--- config.mk ---
export PLATFORM = asap7
export DESIGN_NAME = calc_seq_ctrl
export DESIGN_NICKNAME = d
export VERILOG_FILES = /design/src/rtl/calc_seq_ctrl.sv
export SDC_FILE = /design/constraint.sdc
export NUM_CORES = 1
export LEC_CHECK = 0
export ABC_AREA = 1
export BUFFER_PORTS_ARGS = -buffer_cell BUFx3_ASAP7_75t_R
export CORE_ASPECT_RATIO = 0.75
export CORE_MARGIN = 2
export CORE_UTILIZATION = 45
export CORNER = TC
export CTS_CLUSTER_DIAMETER = 40
export CTS_CLUSTER_SIZE = 24
export DETAILED_ROUTE_END_ITERATION = 8
export PLACE_DENSITY = 0.81
export SLEW_MARGIN = 20
export SYNTH_ARGS = -nofsm -noshare
export SYNTH_HDL_FRONTEND = slang
export SYNTH_SLANG_ARGS = --single-unit
export TNS_END_PERCENT = 5
--- constraint.sdc ---
# times in ps, capacitances in fF
create_clock -name CLK -period 300 [get_ports CLK]
set_input_delay 60 -clock CLK [delete_from_list [all_inputs] [get_ports CLK]]
set_output_delay 60 -clock CLK [all_outputs]
set_load 2 [all_outputs]
--- src/rtl/calc_seq_ctrl.sv ---
// -----------------------------------------------------------------------------
// calc_seq_ctrl
//   Sequencer for a small register-file calculator datapath. A command is
//   accepted from IDLE on Go. It may first load two external operands into the
//   register file, then reads both sources, executes the ALU op and writes the
//   result to the destination register. Illegal op codes divert to an error
//   state that raises a sticky Err flag instead of writing anything.
//
// Ports
//   CLK, RST_n        rising-edge clock, asynchronous active-low reset
//   Go                start request, sampled only in IDLE
//   Op                ALU op code, captured on acceptance
//   Load              1 = load two external operands before executing
//   SrcA, SrcB, Dst   operand / destination addresses, captured on acceptance
//   CS_out            current state code
//   s1                write-data mux select (00 ALU, 11 input 1, 10 input 2)
//   WA, WE            register-file write address / enable
//   RAA, RAB          register-file read addresses
//   REA, REB          register-file read enables
//   c                 ALU function select
//   s2                output mux (0 display register, 1 ALU path)
//   Busy              high whenever not in IDLE
//   Done_out          one-cycle completion pulse
//   Err               sticky illegal-op flag, cleared on the next acceptance
// -----------------------------------------------------------------------------
module calc_seq_ctrl #(
    parameter int AW      = 2,
    parameter int NUM_OPS = 6
) (
    input  logic          CLK,
    input  logic          RST_n,
    input  logic          Go,
    input  logic [2:0]    Op,
    input  logic          Load,
    input  logic [AW-1:0] SrcA,
    input  logic [AW-1:0] SrcB,
    input  logic [AW-1:0] Dst,
    output logic [3:0]    CS_out,
    output logic [1:0]    s1,
    output logic [AW-1:0] WA,
    output logic          WE,
    output logic [AW-1:0] RAA,
    output logic [AW-1:0] RAB,
    output logic          REA,
    output logic          REB,
    output logic [2:0]    c,
    output logic          s2,
    output logic          Busy,
    output logic          Done_out,
    output logic          Err
);

    typedef enum logic [3:0] {
        S_IDLE  = 4'd0,
        S_LOAD1 = 4'd1,
        S_LOAD2 = 4'd2,
        S_WAIT  = 4'd3,
        S_EXEC  = 4'd4,
        S_DONE  = 4'd5,
        S_ERR   = 4'd6
    } state_t;

    localparam logic [3:0] NUM_OPS_L = 4'(NUM_OPS);

    state_t        state_q, state_d;
    logic [2:0]    op_q;
    logic [AW-1:0] src_a_q, src_b_q, dst_q;
    logic          load_q;
    logic          op_legal;
    logic          accept;

    assign accept   = (state_q == S_IDLE) && Go;
    assign op_legal = ({1'b0, op_q} < NUM_OPS_L);

    // State register and command capture. The state register carries the
    // asynchronous reset so every Moore output drops to its IDLE value (WE=0
    // in particular) the moment RST_n falls, without waiting for CLK.
    // NOTE: sequential state is assigned with <= so every flop samples the
    // pre-edge value of its neighbours; blocking here would chain them.
    always_ff @(posedge CLK or negedge RST_n) begin
        if (!RST_n) begin
            state_q <= S_IDLE;
            op_q    <= '0;
            src_a_q <= '0;
            src_b_q <= '0;
            dst_q   <= '0;
            load_q  <= 1'b0;
        end else begin
            state_q <= state_d;
            if (accept) begin
                op_q    <= Op;
                src_a_q <= SrcA;
                src_b_q <= SrcB;
                dst_q   <= Dst;
                load_q  <= Load;
            end
        end
    end

    // Err is the only registered output: set while leaving WAIT on an illegal
    // op, held through ERR and IDLE, and cleared by the next accepted Go.
    always_ff @(posedge CLK or negedge RST_n) begin
        if (!RST_n) begin
            Err <= 1'b0;
        end else if (accept) begin
            Err <= 1'b0;
        end else if (state_q == S_WAIT && !op_legal) begin
            Err <= 1'b1;
        end
    end

    // Next-state and Moore output decode.
    // NOTE: every signal gets its IDLE value before the case statement, so no
    // path through the block leaves one unassigned and no latch is inferred.
    always_comb begin
        state_d  = state_q;
        s1       = 2'b00;
        WA       = dst_q;
        WE       = 1'b0;
        RAA      = dst_q;
        RAB      = dst_q;
        REA      = 1'b1;
        REB      = 1'b1;
        c        = 3'b000;
        s2       = 1'b0;
        Done_out = 1'b0;

        case (state_q)
            S_IDLE: begin
                if (Go) state_d = Load ? S_LOAD1 : S_WAIT;
            end
            S_LOAD1: begin
                WE = 1'b1;
                s1 = 2'b11;
                WA = src_a_q;
                // LOAD1 is only entered with load_q set; the guard keeps the
                // captured flag consistent with the path actually taken.
                state_d = load_q ? S_LOAD2 : S_IDLE;
            end
            S_LOAD2: begin
                WE      = 1'b1;
                s1      = 2'b10;
                WA      = src_b_q;
                state_d = S_WAIT;
            end
            S_WAIT: begin
                RAA     = src_a_q;
                RAB     = src_b_q;
                s2      = 1'b1;
                state_d = op_legal ? S_EXEC : S_ERR;
            end
            S_EXEC: begin
                WE      = 1'b1;
                s1      = 2'b00;
                WA      = dst_q;
                RAA     = src_a_q;
                RAB     = src_b_q;
                c       = op_q;
                s2      = 1'b1;
                state_d = S_DONE;
            end
            S_DONE: begin
                Done_out = 1'b1;
                state_d  = S_IDLE;
            end
            S_ERR: begin
                state_d = S_IDLE;
            end
            // Unused codes 7..15 fall back to IDLE on the next edge.
            default: begin
                state_d = S_IDLE;
            end
        endcase
    end

    assign CS_out = state_q;
    assign Busy   = (state_q != S_IDLE);

endmodule

--- asap7_excerpts/config.mk ---
# Some lines of asap7/config.mk
# The design's config.mk overrides what is set with ?=.
export DONT_USE_CELLS          = *x1p*_ASAP7* *xp*_ASAP7*
export DONT_USE_CELLS          += SDF* ICG*
export PLACE_DENSITY ?= 0.60
export MIN_ROUTING_LAYER       ?= M2
export MIN_CLK_ROUTING_LAYER   ?= M4
export MAX_ROUTING_LAYER       ?= M7
--- asap7_excerpts/tech.lef ---
# Some lines of asap7/lef/asap7_tech_1x_201209.lef
LAYER M2
  TYPE ROUTING ;
  DIRECTION HORIZONTAL ;
  WIDTH 0.018 ;
  PITCH 0.045 0.036 ;
END M2
LAYER M3
  TYPE ROUTING ;
  DIRECTION VERTICAL ;
  PITCH 0.036 ;
  WIDTH 0.018 ;
END M3
LAYER M4
  TYPE ROUTING ;
  DIRECTION HORIZONTAL ;
  PITCH 0.048 ;
  WIDTH 0.024 ;
END M4
LAYER M5
  TYPE ROUTING ;
  DIRECTION VERTICAL ;
  PITCH 0.048 ;
  WIDTH 0.024 ;
END M5
LAYER M6
  TYPE ROUTING ;
  DIRECTION HORIZONTAL ;
  PITCH 0.064 ;
  WIDTH 0.032 ;
END M6
LAYER M7
  TYPE ROUTING ;
  DIRECTION VERTICAL ;
  PITCH 0.064 ;
  WIDTH 0.032 ;
  TYPE ROUTING ;
  DIRECTION VERTICAL ;
END M7
# Some lines of asap7/lef/asap7sc7p5t_28_R_1x_220121a.lef
SITE asap7sc7p5t
  CLASS CORE ;
  SIZE 0.054 BY 0.270 ;
END asap7sc7p5t
--- asap7_excerpts/setRC.tcl ---
# Some lines of asap7/setRC.tcl
# Resistance in kohm and capacitance in fF, per um of wire. Final timing uses extracted values instead.
set_layer_rc -layer M2 -resistance 4.62311E-02 -capacitance 1.84542E-01
set_layer_rc -layer M3 -resistance 3.63251E-02 -capacitance 1.53955E-01
set_layer_rc -layer M4 -resistance 2.03083E-02 -capacitance 1.89434E-01
set_layer_rc -layer M5 -resistance 1.93005E-02 -capacitance 1.71593E-01
set_layer_rc -layer M6 -resistance 1.18619E-02 -capacitance 1.76146E-01
set_layer_rc -layer M7 -resistance 1.25311E-02 -capacitance 1.47030E-01
set_wire_rc -signal -resistance 3.23151E-02 -capacitance 1.73323E-01
set_wire_rc -clock -resistance 5.13971E-02 -capacitance 1.44549E-01
--- asap7_excerpts/cells.lib ---
/* An excerpt, not the whole library; the values are those that the flow read. It holds, for a
   selection of cell families, the type with the most total area after synthesis of run 1. Some
   cells of the worst setup path after synthesis of run 1 are included. Some of that path's arcs
   have their delay table, with only the index points near the path's slews and loads. Units and
   nominal conditions, the same in each file, are given once. Other cells, attributes and tables are
   omitted. */
/* asap7/lib/NLDM/asap7sc7p5t_OA_RVT_TT_nldm_211120.lib.gz */
library (asap7sc7p5t_OA_RVT_TT_nldm_211120) {
  delay_model : table_lookup;
  capacitive_load_unit (1,ff);
  leakage_power_unit : "1pW";
  time_unit : "1ps";
  voltage_unit : "1V";
  nom_temperature : 25;
  nom_voltage : 0.7;
  operating_conditions (PVT_0P7V_25C) {
    process : 1;
    temperature : 25;
    voltage : 0.7;
  }
  cell (OAI21x1_ASAP7_75t_R) {
    area : 0.11664;
    leakage_power () {
      value : 140.085;
    }
    pin (Y) {
      direction : output;
      function : "(!A1 * !A2) + (!B)";
      max_capacitance : 46.08;
    }
    pin (A1) {
      direction : input;
      capacitance : 1.1124;
      rise_capacitance : 1.1124;
      fall_capacitance : 1.09705;
    }
    pin (A2) {
      direction : input;
      capacitance : 0.952497;
      rise_capacitance : 0.952497;
      fall_capacitance : 0.952422;
    }
    pin (B) {
      direction : input;
      capacitance : 1.25069;
      rise_capacitance : 1.24855;
      fall_capacitance : 1.25069;
    }
  }
}
/* asap7/lib/NLDM/asap7sc7p5t_SEQ_RVT_TT_nldm_220123.lib */
library (asap7sc7p5t_SEQ_RVT_TT_nldm_220123) {
  lu_table_template (delay_template_7x7) {
    variable_1 : input_net_transition;
    variable_2 : total_output_net_capacitance;
  }
  cell (DFFASRHQNx1_ASAP7_75t_R) {
    area : 0.37908;
    leakage_power () {
      value : 288.555;
    }
    pin (QN) {
      direction : output;
      function : "IQN";
      max_capacitance : 46.08;
      timing () {
        related_pin : "CLK";
        timing_sense : non_unate;
        timing_type : rising_edge;
        cell_fall (delay_template_7x7) {
          index_1 ("5, 10");
          index_2 ("5.76, 11.52");
          values ( \
            "80.6453, 102.26", \
            "82.3745, 103.994" \
          );
        }
      }
    }
    pin (CLK) {
      direction : input;
      capacitance : 0.462899;
      rise_capacitance : 0.462899;
      fall_capacitance : 0.461096;
    }
    pin (D) {
      direction : input;
      capacitance : 0.561679;
      rise_capacitance : 0.561679;
      fall_capacitance : 0.558755;
    }
    pin (RESETN) {
      direction : input;
      capacitance : 0.73979;
      rise_capacitance : 0.73979;
      fall_capacitance : 0.737324;
    }
    pin (SETN) {
      direction : input;
      capacitance : 1.07945;
      rise_capacitance : 1.07724;
      fall_capacitance : 1.07945;
    }
    ff (IQN,IQNN) {
      clear : "!SETN";
      clocked_on : "CLK";
      next_state : "!D";
      preset : "!RESETN";
    }
  }
}
/* asap7/lib/NLDM/asap7sc7p5t_SIMPLE_RVT_TT_nldm_211120.lib.gz */
library (asap7sc7p5t_SIMPLE_RVT_TT_nldm_211120) {
  lu_table_template (delay_template_7x7_x1) {
    variable_1 : input_net_transition;
    variable_2 : total_output_net_capacitance;
  }
  cell (NAND2x1_ASAP7_75t_R) {
    area : 0.08748;
    leakage_power () {
      value : 91.2355;
    }
    pin (Y) {
      direction : output;
      function : "(!A) + (!B)";
      max_capacitance : 46.08;
      timing () {
        related_pin : "B";
        timing_sense : negative_unate;
        timing_type : combinational;
        cell_rise (delay_template_7x7_x1) {
          index_1 ("10, 20");
          index_2 ("1.44, 2.88");
          values ( \
            "13.1686, 19.0423", \
            "16.7799, 22.6515" \
          );
        }
      }
    }
    pin (A) {
      direction : input;
      capacitance : 0.990183;
      rise_capacitance : 0.990183;
      fall_capacitance : 0.953971;
    }
    pin (B) {
      direction : input;
      capacitance : 0.990331;
      rise_capacitance : 0.988843;
      fall_capacitance : 0.990331;
    }
  }
  cell (NAND2x2_ASAP7_75t_R) {
    area : 0.1458;
    pin (Y) {
      direction : output;
      function : "(!A) + (!B)";
      max_capacitance : 92.16;
      timing () {
        related_pin : "A";
        timing_sense : negative_unate;
        timing_type : combinational;
        cell_rise (delay_template_7x7_x1) {
          index_1 ("40, 80");
          index_2 ("2.88, 5.76, 11.52");
          values ( \
            "25.2834, 32.0861, 43.7188", \
            "34.6813, 43.8463, 58.3173" \
          );
        }
      }
      timing () {
        related_pin : "B";
        timing_sense : negative_unate;
        timing_type : combinational;
        cell_fall (delay_template_7x7_x1) {
          index_1 ("20, 40, 80");
          index_2 ("1.44, 2.88");
          values ( \
            "10.3667, 13.2746", \
            "13.0418, 17.0663", \
            "16.1875, 21.5632" \
          );
        }
      }
    }
    pin (A) {
      direction : input;
      capacitance : 1.92205;
      rise_capacitance : 1.92205;
      fall_capacitance : 1.84754;
    }
    pin (B) {
      direction : input;
      capacitance : 2.03952;
      rise_capacitance : 2.03814;
      fall_capacitance : 2.03952;
    }
  }
  cell (NOR2x2_ASAP7_75t_R) {
    area : 0.1458;
    pin (Y) {
      direction : output;
      function : "(!A * !B)";
      max_capacitance : 92.16;
      timing () {
        related_pin : "A";
        timing_sense : negative_unate;
        timing_type : combinational;
        cell_rise (delay_template_7x7_x1) {
          index_1 ("20, 40, 80, 160");
          index_2 ("1.44, 2.88, 5.76, 11.52");
          values ( \
            "13.3093, 16.5588, 22.3175, 33.6461", \
            "16.4824, 20.3832, 27.1956, 38.9716", \
            "20.5685, 25.7308, 34.2541, 48.2989", \
            "25.0246, 32.1889, 43.6669, 61.4673" \
          );
        }
      }
      timing () {
        related_pin : "B";
        timing_sense : negative_unate;
        timing_type : combinational;
        cell_fall (delay_template_7x7_x1) {
          index_1 ("40, 80");
          index_2 ("5.76, 11.52");
          values ( \
            "26.3428, 36.6075", \
            "35.2838, 48.8873" \
          );
        }
      }
    }
    pin (A) {
      direction : input;
      capacitance : 1.93079;
      rise_capacitance : 1.86264;
      fall_capacitance : 1.93079;
    }
    pin (B) {
      direction : input;
      capacitance : 2.05083;
      rise_capacitance : 2.05083;
      fall_capacitance : 2.04352;
    }
  }
}
**Word level (Yosys, flattened, before mapping)**

Index checks and enable logic that the tools add are counted.

- Flip-flop bits (word level): 15
- Bits in latches: 0
- Bits in writable memories: 0
- ROM bits: 0
- Bits of input ports: 13
- Output and inout bits: 22
- Word-level logic and storage cells: 37
- Memories kept: 0

- $add $sub $neg: 0
- Multipliers: 0
- Div/mod/pow operators: 0
- Order comparisons: 1
- Equal/unequal tests: 6
- Shift operators: 0
- Mux-type cells: 15
- Bitwise logic cells: 0
- Reductions and logical operators: 8

Operator list:

| cell | count |
|---|---|
| one-hot mux 4 bit (5 select lines) | 1 |
| 2-to-1 mux 2 bit | 5 |
| equality test 4 x 2 -> 1 bit, second input constant | 2 |
| equality test 4 x 3 -> 1 bit, second input constant | 2 |
| one-hot mux 2 bit (2 select lines) | 2 |
| 2-to-1 mux 1 bit | 5 |
| equality test 4 x 1 -> 1 bit, second input constant | 1 |
| logical NOT 4 bit | 1 |
| 2-to-1 mux 4 bit | 1 |
| nonzero test 4 bit | 1 |
| < comparator 3 bit, second input constant | 1 |
| 2-to-1 mux 3 bit | 1 |
| OR reduction 3 bit | 1 |
| logical AND 1 bit | 2 |
| != test 2 bit, second input constant | 1 |
| nonzero test 2 bit | 1 |
| OR reduction 2 bit | 1 |
| logical NOT 1 bit | 1 |

**Logic depth before layout (Yosys ltp)**

Gate-level depths: netlist of run 1.

- Depth in word-level cells: 5
- Depth in mapped cells: 6
- Depth with buffers taken out: 6

**Least setup slack after synthesis of run 1**

OpenSTA, ideal clock, no wires.

- Path kind: reg-to-output
- From: register state_q[0] (netlist: CS_out[0])
- To: output port RAA[0]
- Arrival time: 212.2 ps
- Required time: 240.0 ps
- Setup slack: 27.8 ps
- Stages on the path, launching flop included: 6
- Path buffers: 0
- Cells stage by stage: DFFASRHQNx1 > NAND2x2 > NOR2x2 > NOR2x2 > NAND2x2 > NAND2x1

- Cells in the longest elaborated chain, start to end: 3
- Elaborated cells on any way between the ends: 4
- Those cells by class: eq/ne (2); mux (1); reduce/logical (1)

Ends and longest elaborated chain:

| item | RTL line | source |
|---|---|---|
| start, declared | 65 | `state_t state_q, state_d;` |
| start signal, assigned | 89 | `state_q <= state_d;` |
| equality test 4 x 2 -> 1 bit or equality test 4 x 3 -> 1 bit (tied branches) | 128 | `case (state_q)` |
| OR reduction 2 bit (no source line) * | - |  |
| 2-to-1 mux 2 bit * | 128 |  |
| end, declared | 42 | `output logic [AW-1:0] RAA,` |

Every way passes the cells marked *; elsewhere a longest branch is shown, timed or not.

**Final worst setup path of run 1**

- From: register state_q[0] (netlist: CS_out[0])
- To: output port WA[0]

- Cells in the longest elaborated chain, start to end: 2
- Elaborated cells on any way between the ends: 3
- Those cells by class: eq/ne (2); mux (1)

Ends and longest elaborated chain:

| item | RTL line | source |
|---|---|---|
| equality test 4 x 2 -> 1 bit or equality test 4 x 1 -> 1 bit (tied branches) | 128 |  |
| one-hot mux 2 bit (2 select lines) * | 128 |  |
| end, declared | 40 | `output logic [AW-1:0] WA,` |

Marks and branches as above.

**The excerpt's cells in the synthesized netlist of run 1**

Cells by type:

| cell | count | total area (um^2) |
|---|---|---|
| DFFASRHQNx1 | 14 | 5.307 |
| OAI21x1 | 15 | 1.750 |
| NAND2x1 | 17 | 1.487 |
| NAND2x2 | 5 | 0.729 |
| NOR2x2 | 3 | 0.437 |
| types not in the excerpt (18) | 62 | 4.695 |
| total | 116 | 14.405 |

**Slew, load and delay along the worst setup path after synthesis of run 1**

OpenSTA, ideal clock, no wires.

- Path kind: reg-to-output
- Launch clock arrival: 0.0 ps

Arcs:

| cell | arc | edge in and out | input transition (ps) | fanout | output load (fF) | cell delay (ps) | arrival at the output (ps) |
|---|---|---|---|---|---|---|---|
| DFFASRHQNx1 | CLK -> QN | rise -> fall | 0.0 | 4 | 7.13 | 84.1 | 84.1 |
| NAND2x2 | A -> Y | fall -> rise | 64.9 | 3 | 5.42 | 38.4 | 122.5 |
| NOR2x2 | B -> Y | rise -> fall | 42.8 | 9 | 8.40 | 31.8 | 154.3 |
| NOR2x2 | A -> Y | fall -> rise | 45.9 | 4 | 5.32 | 27.1 | 181.4 |
| NAND2x2 | B -> Y | rise -> fall | 32.4 | 2 | 1.98 | 13.4 | 194.8 |
| NAND2x1 | B -> Y | fall -> rise | 15.3 | 1 | 2.00 | 17.4 | 212.2 |

- Arrival time: 212.2 ps
- Required time: 240.0 ps
- Setup slack: 27.8 ps

==> results of run 1 <==
-- cell type report --
cell class	instances	area [um2]	share of cell area [%]
clock buffer	3	0.219	1.09
inverter	28	1.39	6.90
multi-input combinational	66	7.33	36.6
sequential	14	5.31	26.5
tap	34	0.991	4.94
tie	17	0.744	3.71
timing repair buffer	42	4.08	20.3
-- sequential cells by signal (all words and copies together) (netlist names) --
register	cells
CS_out	3
Err	1
dst_q	2
load_q	1
op_q	3
src_a_q	2
src_b_q	2
-- cell usage in the layout, fill, tap and decap left out, types with 2 or more instances in the layout --
master / instances
AND2x2_ASAP7_75t_R: 2
AO21x1_ASAP7_75t_R: 2
AOI21x1_ASAP7_75t_R: 2
BUFx2_ASAP7_75t_R: 3
BUFx3_ASAP7_75t_R: 35
BUFx6f_ASAP7_75t_R: 7
DFFASRHQNx1_ASAP7_75t_R: 14
INVx1_ASAP7_75t_R: 23
INVx2_ASAP7_75t_R: 2
NAND2x1_ASAP7_75t_R: 17
NAND2x2_ASAP7_75t_R: 5
NAND3x1_ASAP7_75t_R: 2
NOR2x1_ASAP7_75t_R: 12
NOR2x2_ASAP7_75t_R: 3
OAI21x1_ASAP7_75t_R: 15
TIEHIx1_ASAP7_75t_R: 16
-- per-layer routing --
metal	up-vias	part of all wire [%]
M5	0	6.6
M7	-	0
M4	17	11
M6	0	0
M1	427	-
M3	58	41
M2	508	41
-- cells in the mapped netlist (all sizes together) --
master / count
NAND2: 22
AND2: 3
AO21: 2
BUF: 6
TIELO: 1
OAI21: 15
AND3: 2
AOI21: 2
INV: 28
NOR3: 1
DFFASRHQN: 14
OR2: 1
TIEHI: 1
NOR2: 15
NAND3: 3
-- stage by stage --
stage	setup slack, ps	std cells	total power (uW)	instance area, um2	util, %
2_1_floorplan	27.8	131	319	15.1	-
3_3_place_gp	19.5	196	406	18.7	63.0
3_5_place_dp	12.9	196	409	18.7	63.0
4_1_cts	-11.9	204	465	19.9	67.1
5_1_grt	-23.0	204	482	20.1	67.5
6_report	-11.5	204	460	20.1	67.5
-- repair_timing --
action / CTS / global route
setup buffers: 5 / 0
hold endpoints to repair: 0 / 0
resized for setup: 7 / 3
pin swaps: 1 / 1
endpoints found under the setup margin: 13 / 10
-- kinds of logic (layout without fill, tap and decap cells) --
kind of cell,count (synthesis),in the layout,share of synthesized area (%)
buffers and inverters,34,73,13.8
flip-flops,14,14,36.8
AO/OA/AOI/OAI,19,19,15.0
AND/OR/NAND/NOR,47,47,33.8
other,2,17,0.607
-- worst min-delay path by stage --
stage	slack (ps)	endpoint	start
2_1_floorplan	39	CS_out[0]	RST_n
3_3_place_gp	58	Err	Err
3_5_place_dp	59	Err	Err
4_1_cts	12	src_b_q[1]	RST_n
5_1_grt	10	CS_out[0]	RST_n
6_report	12	CS_out[0]	RST_n
-- power by group --
group / internal (uW) / switching [uW]
clock: 10.4 / 16.3
combinational: 146 / 181
sequential: 89.1 / 17.8
==> results.txt, run 1 <==
----------------------------------------------------
[Clock network]
  Root Buffer ... BUFx2_ASAP7_75t_R
  TritonCTS clock tree ... done
  Sink Count ... 14
  Number of H-tree levels ... 1
  Number of buffers created by CTS ... 3
  Cts-stage hold buffer count ... 0
  Clock-pin slew on the worst setup and hold paths ... about 23 ps
  Number of buffers between clock root and the deepest sink ... 2
  Clock insertion delay at the later pin of the skew report ... 41 ps

[Global route]
  M4 track utilization from global routing ... 2.37%
  Number of global-route vias before repair ... 1,054
  Routing usage on M2 ... approximately 9.0%
  First-pass GRT wire length ... 493 um
  GRT Total Usage ... under 10%
  Grt total ovfl ... 0
  Busiest layer in global routing ... M2
  Maximum number of pins on one net before global-route repair ... 21
  M3 track demand over resource ... slightly below 7%

[Hold path]
  Classification of the worst-slack hold path ... primary input to asynchronous set/reset pin

[Setup path]
  Critical path endpoint category ... output port
  Register-to-register setup slack ... 52 ps
  Kind of launch point of the worst setup path ... register
  Cell breakdown of the critical path ... INVx4, BUFx6f, NAND3x2, NOR2x1, NOR2x1, NAND2x1, BUFx3
  Terminus of the critical flop-to-flop path ... dst_q[1]
  Cell count of the worst reg-to-reg path ... 7
  Worst reg2reg path startpoint ... CS_out[0]
  Logic depth of the worst path, buffers included ... 7
  Type of the setup path with the least slack ... register to output port
  CP delay by family, top ... flip-flops
  Data required, critical path ... 240 ps
  Critical path's largest stage delay ... 82 ps
  Data arrival time of the worst path ... 252 ps
  Largest fanout of any net on the critical path ... 7
  Library cell contributing the largest single delay on the critical path ... DFFASRHQNx1_ASAP7_75t_R
  Number of buffer and inverter stages on the critical path ... 3
  Worst setup path startpoint ... CS_out[0]
  Most common cell type on the critical path ... NOR2x1_ASAP7_75t_R
  Critical path endpoint ... WA[0]

[Logic synthesis]
  Synth Area per Inst ... 0.124 um2
  Yosys top cell area share ... a little under two fifths
  Cell Area, Synth ... approximately 14 um2
  Largest area contributor in the synthesized netlist ... DFFASRHQNx1_ASAP7_75t_R
  Top post-synthesis cells by area ... DFFASRHQNx1_ASAP7_75t_R 37%, OAI21x1_ASAP7_75t_R 12%, NAND2x1_ASAP7_75t_R 10%, NOR2x1_ASAP7_75t_R 7.3%, INVx1_ASAP7_75t_R 7.0%
  Yosys synthesis warning count ... 1
  Proportion of synthesized chip area in sequential cells ... 36.8%
  Unique cell type count in the Yosys netlist ... 23
  Number of instances in the synthesized netlist ... 116
  Flip-flop and latch count after synthesis ... 14

[Route]
  M4 Wirelength ... 33 um
  Detailed-route via count ... ~1,000
  Per-cell routed wire length ... between 1 and 1.5 um
  Post-Route WL ... a little under 300 um
  Total iterations of the first detailed-routing run ... 2
  Routed Antenna Nets ... 0
  Wire length the detailed router placed on M2 ... 118 um
  Drt via density ... 4.95
  Routed length on M3 ... 119 um
  Number of DRC markers after the initial detailed-route iteration ... 12
  Number of DRC violations after detailed routing ... 0

[Placement]
  Buffers added on ports ... 31
  Gp weighted congestion ... 0.501
  Total half-perimeter wirelength after legalization and detailed placement ... 251 um

[Floorplanning]
  Core Footprint ... 29.7 um2
  Area of the die ... 93.7 um2
  Effective utilization at floorplan ... about 48%
  I/O Pins ... 35
  Width of the die ... 10.5 um
  Die Y-Extent ... 8.90 um
  Total number of placement rows ... 17

[Layout]
  Number of fillers in the final layout ... 174
  Layout overhead on the synthesized area ... 39.3%
  Fraction of final layout cells sized beyond drive strength 1 ... a little under two fifths
  Layout net count ... ~190
  Count of antenna diodes in the layout ... 0

[Timing]
  Unrepaired setup endpoints after global routing ... yes
  Maximum clock frequency ... 3210 MHz
  Worst slew slack as a fraction of its limit ... 81.1%
  Endpoints failing hold ... 0
  Slack of the critical path ... -11.5 ps
  Worst Skew ... 2.82 ps
  Final-report setup violation count ... 7
  Hold slack final ... 11.7 ps
  Period minus WS final ... 312 ps
  Slew @ Worst Pin ... 60.6 ps
  Max-slew violations ... 0
  Sum of negative setup slack ... -33.8 ps
  Final period util ... 104%

[Power]
  Peak supply drop ... 4.66 mV
  Power Dens Cells ... 22,900 mW/mm2
  Standby leakage power ... approximately 0.016 uW

[Flow run]
  Reported max-cap violation count ... 0

[Outcome]
  Result of the run ... finished, violations left
  Failing checks ... setup timing

----------------------------------------------------
Note: power is estimated with default switching activity, not from simulation.
==> run 2: changes to the inputs <==
CORE_UTILIZATION = 35   (was 45)
PLACE_DENSITY = 0.68   (was 0.81)
==> results.txt, run 2 (synthesis results as in run 1) <==
----------------------------------------------------
[Setup path]
  Data required, critical path ... 240 ps
  Worst setup path startpoint ... CS_out[0]
  Data arrival time of the worst path ... ~250 ps
  Largest fanout of any net on the critical path ... 7
  Kind of launch point of the worst setup path ... register
  Type of the setup path with the least slack ... register to output port
  Worst reg2reg path startpoint ... CS_out[0]
  Critical path endpoint category ... output port

[Route]
  Drt via density ... 4.91
  Number of DRC violations after detailed routing ... 0
  Routed Antenna Nets ... 0
  Post-Route WL ... ~310 um
  Number of DRC markers after the initial detailed-route iteration ... 14
  Per-cell routed wire length ... approximately 1.5 um
  Total iterations of the first detailed-routing run ... 2
  Detailed-route via count ... 1,031

[Clock network]
  Clock insertion delay at the later pin of the skew report ... 42 ps
  Clock-pin slew on the worst setup and hold paths ... roughly 25 ps
  Cts-stage hold buffer count ... 0
  Number of buffers between clock root and the deepest sink ... 2
  Number of H-tree levels ... 1
  Root Buffer ... BUFx2_ASAP7_75t_R
  Sink Count ... 14
  TritonCTS clock tree ... done
  Number of buffers created by CTS ... 3

[Layout]
  Layout net count ... 187
  Most frequent cells in the layout ... 35 x BUFx3_ASAP7_75t_R, 23 x INVx1_ASAP7_75t_R, 17 x NAND2x1_ASAP7_75t_R
  Layout overhead on the synthesized area ... 42.1%
  Number of fillers in the final layout ... 222
  Fraction of final layout cells sized beyond drive strength 1 ... between 30% and 40%
  Count of antenna diodes in the layout ... 0
  Commonest non-fill, non-tap cell in the layout ... BUFx3_ASAP7_75t_R
  Area taken by multi-input logic gates ... 7.33 um2
  Number of standard cells in the layout, taps in and fillers out ... 210
  Sequential standard cell area ... 5.31 um2

[Power]
  Standby leakage power ... 0.0162 uW
  Peak supply drop ... 4.30 mV
  Power Dens Cells ... around 23,000 mW/mm2

[Timing]
  Period minus WS final ... 309 ps
  Final-report setup violation count ... 7
  Endpoints failing hold ... 0
  Final period util ... 103%
  Max-slew violations ... 0
  Slew @ Worst Pin ... 51.1 ps
  Unrepaired setup endpoints after global routing ... yes
  Slack of the critical path ... -9.27 ps
  Sum of negative setup slack ... -29.3 ps
  Worst slew slack as a fraction of its limit ... 84.0%
  Maximum clock frequency ... 3230 MHz
  Worst Skew ... around 2.8 ps

[Hold path]
  Classification of the worst-slack hold path ... primary input to asynchronous set/reset pin

[Placement]
  Placed instance count ... between 200 and 250
  Buffers added on ports ... 31
  Total half-perimeter wirelength after legalization and detailed placement ... around 260 um
  Worst setup slack before clock tree synthesis ... 16.6 ps
  Gp weighted congestion ... 0.561

[Floorplanning]
  Core Footprint ... between 30 and 40 um2
  Width of the die ... 11.4 um
  Effective utilization at floorplan ... 38.2%
  Area of the die ... 109 um2
  I/O Pins ... 35
  Total number of placement rows ... 19
  Die Y-Extent ... 9.56 um

[Global route]
  Maximum number of pins on one net before global-route repair ... 21
  Number of global-route vias before repair ... 1,010
  First-pass GRT wire length ... 509 um
  GRT Total Usage ... roughly 3.7%
  Grt total ovfl ... 0

[Outcome]
  Failing checks ... setup timing
  Result of the run ... finished, violations left

[Flow run]
  Reported max-cap violation count ... 0

----------------------------------------------------
-- run 2: worst paths after layout --
path | end | slack, ps | cells after the start
max | WA[1] | -9 | 8
min reg2reg | Err | 58 | 1
max reg2reg | src_a_q[0] | 55 | 8
min in group CLK | src_a_q[1] | 32 | 3
max in group asynchronous | Err | 271 | 1
min | op_q[0] | 12 | 1
-- run 2: power by group --
group | switching (uW) | total, uW | internal [uW]
sequential | 16.7 | 106 | 89.1
clock | 16.8 | 27.2 | 10.4
combinational | 185 | 338 | 153
-- run 2: area by class of cell --
cell class	count	share of cell area (%)
clock buffers	3	1.07
inverters	28	6.77
multi-input cells	66	35.8
flip-flops and latches	14	25.9
well taps	38	5.41
tie cells	17	3.63
repair buffers	44	21.4
-- run 2: per-layer routing --
metal,vias up,GRT usage [%],wire length (um)
M2,515,7.79,122
M6,0,0,0
M3,69,6.66,138
M7,-,0,0
M4,16,2.40,36
M5,0,1.20,14
M1,431,-,-
-- run 2: timing repair --
action	in CTS	in global routing
endpoints found under the setup margin	13	10
gates resized for setup	7	3
setup buffers	6	0
pin swaps	2	2
-- run 2: through the flow --
| step | utilization (%) | power (uW) | instance area (um2) | hold slack (ps) |
|---|---|---|---|---|
| 4_1_cts | 54.0 | 475 | 20.4 | 11.4 |
| 2_1_floorplan | - | 319 | 15.1 | 38.8 |
| 5_1_grt | 54.3 | 492 | 20.5 | 11.1 |
| 3_3_place_gp | 50.3 | 410 | 19.0 | 58.4 |
| 3_5_place_dp | 50.3 | 414 | 19.0 | 58.6 |
| 6_report | 54.3 | 471 | 20.5 | 11.9 |
-- run 2: critical path, cell delays in order (launching register included) --
cell and delay [ps]:
DFFASRHQNx1_ASAP7_75t_R 67, BUFx6f_ASAP7_75t_R 24, INVx4_ASAP7_75t_R 7, BUFx6f_ASAP7_75t_R 18
NAND3x2_ASAP7_75t_R 26, NOR2x1_ASAP7_75t_R 19, NOR2x1_ASAP7_75t_R 15, NAND2x1_ASAP7_75t_R 9
BUFx3_ASAP7_75t_R 19
==> run 3: changes to the inputs <==
CORE_MARGIN = 3   (was 2)
CTS_CLUSTER_SIZE = unset   (was 24)
==> results.txt, run 3 (synthesis results as in run 1) <==
----------------------------------------------------
[Power]
  Part of the power in registers ... 22.0%
  Part of the power in the clock network ... just over 8%
  Net switching power figure ... 222 uW
  Switching portion of total power ... 45.7%
  Internal power ... 265 uW
  Post-route total power ... 487 uW
  Power Dens Cells ... 23,500 mW/mm2
  Peak supply drop ... 4.65 mV
  Part of the total power dissipated in combinational logic ... 69.7%
  Standby leakage power ... approximately 0.017 uW

[Timing]
  Slew @ Worst Pin ... 61.2 ps
  Worst slew slack as a fraction of its limit ... 80.9%
  Worst Skew ... 1.90 ps
  Unrepaired setup endpoints after global routing ... yes
  Slack of the critical path ... -10.6 ps
  Final-report setup violation count ... 9
  Sum of negative setup slack ... -61.3 ps
  Maximum clock frequency ... 3220 MHz
  Period minus WS final ... 311 ps
  Endpoints failing hold ... 0
  Max-slew violations ... 0
  Final period util ... 104%

[Setup path]
  Worst reg2reg path startpoint ... CS_out[0]
  Data required, critical path ... 240 ps
  Largest fanout of any net on the critical path ... 4
  Kind of launch point of the worst setup path ... register
  Critical path endpoint category ... output port
  Data arrival time of the worst path ... about 250 ps
  Type of the setup path with the least slack ... register to output port
  Worst setup path startpoint ... CS_out[2]

[Global route]
  First-pass GRT wire length ... 520 um
  Grt total ovfl ... 0
  Maximum number of pins on one net before global-route repair ... 21
  Number of global-route vias before repair ... roughly 1,000
  GRT Total Usage ... 2.70%

[Hold path]
  Classification of the worst-slack hold path ... primary input to asynchronous set/reset pin

[Clock network]
  Clock insertion delay at the later pin of the skew report ... 42 ps
  Clock-pin slew on the worst setup and hold paths ... 26 ps
  Number of H-tree levels ... 1
  TritonCTS clock tree ... done
  Sink Count ... 14
  Root Buffer ... BUFx2_ASAP7_75t_R
  Number of buffers between clock root and the deepest sink ... 2
  Number of buffers created by CTS ... 3

[Layout]
  Count of antenna diodes in the layout ... 0
  Fraction of final layout cells sized beyond drive strength 1 ... 39.7%
  Most frequent cells in the layout ... 37 x BUFx3_ASAP7_75t_R, 23 x INVx1_ASAP7_75t_R, 17 x NAND2x1_ASAP7_75t_R
  Layout net count ... 188
  Number of standard cells in the layout, taps in and fillers out ... around 210
  Commonest non-fill, non-tap cell in the layout ... BUFx3_ASAP7_75t_R
  Layout overhead on the synthesized area ... 43.9%
  Cell area after layout ... 20.7 um2
  Number of fillers in the final layout ... around 230

[Route]
  Total iterations of the first detailed-routing run ... 2
  Drt via density ... 4.93
  Per-cell routed wire length ... 1.64 um
  Post-Route WL ... 347 um
  Detailed-route via count ... 1,046
  Number of DRC markers after the initial detailed-route iteration ... 8
  Routed Antenna Nets ... 0
  Number of DRC violations after detailed routing ... 0

[Floorplanning]
  Area of the die ... approximately 150 um2
  Core Footprint ... 37.7 um2
  I/O Pins ... 35
  Effective utilization at floorplan ... about two fifths
  Total number of placement rows ... 19
  Die Y-Extent ... 11.6 um
  Width of the die ... 13.4 um

[Placement]
  Gp weighted congestion ... 0.510
  Total half-perimeter wirelength after legalization and detailed placement ... 285 um
  Placed instance count ... between 200 and 250
  Cell Area, Placed ... 19.0 um2
  Buffers added on ports ... 31

[Outcome]
  Result of the run ... finished, violations left
  Failing checks ... setup timing

[Flow run]
  Reported max-cap violation count ... 0

----------------------------------------------------
[run 3: cell types whose count changed in the layout (fill, tap and decap cells not counted)]
cell and change:
BUFx8_ASAP7_75t_R +1, NOR2x1_ASAP7_75t_R -1, BUFx6f_ASAP7_75t_R -1, BUFx3_ASAP7_75t_R +2, NOR2x2_ASAP7_75t_R +1
[run 3: final timing paths]
path	end	slack, ps	cells after the start
hold / removal	op_q[0]	9	1
max in group asynchronous	CS_out[0]	272	1
setup reg to reg	dst_q[0]	54	7
setup / recovery	RAB[1]	-11	7
hold reg to reg	Err	58	1
min in group CLK	src_b_q[1]	28	3
[run 3: stage by stage]
stage,hold WS [ps],setup WS (ps),utilization (%)
after floorplan,38.8,27.8,-
after global placement,59.0,18.4,50.3
after detailed placement,59.8,13.3,50.3
after CTS,9.75,-11.8,54.5
after global routing,6.75,-21.9,55.0
final,8.97,-10.6,55.0
[run 3: cell type report]
class	count	area, um2	share of cell area, %
repair buffers	45	4.40	21.2
well taps	38	1.11	5.34
tie cells	17	0.744	3.59
flip-flops and latches	14	5.31	25.6
inverters	28	1.39	6.68
multi-input cells	66	7.39	35.7
clock buffers	4	0.394	1.90
[run 3: power by group through the flow]
| stage | Combinational (uW) | Sequential, uW | Clock, uW |
|---|---|---|---|
| finish | 340 | 107 | 40.3 |
| global route | 359 | 109 | 43.1 |
| detailed placement | 300 | 116 | 0 |
| CTS | 342 | 107 | 40.8 |
| global placement | 298 | 115 | 0 |
| floorplan | 204 | 115 | 0 |
[run 3: repair_timing]
item / in CTS / in global routing
setup buffers: 6 / 1
pin swaps: 3 / 1
hold buffers: 0 / 0
gates resized for setup: 9 / 3
setup endpoints to repair: 13 / 11
[run 3: worst max-delay path: stages (launching register included)]
cell and delay [ps]:
DFFASRHQNx1_ASAP7_75t_R 65, BUFx6f_ASAP7_75t_R 25, BUFx6f_ASAP7_75t_R 19, AND3x4_ASAP7_75t_R 30, NOR2x2_ASAP7_75t_R 20, NAND2x2_ASAP7_75t_R 14
NAND2x1_ASAP7_75t_R 14, BUFx3_ASAP7_75t_R 20
[run 3: metal layers]
metal	global-route usage [%]	wire length, um	vias to the layer above
M5	1.24	22	0
M7	0	0	-
M1	-	-	434
M2	4.95	123	540
M6	0	0	0
M3	4.69	143	53
M4	2.55	57	19
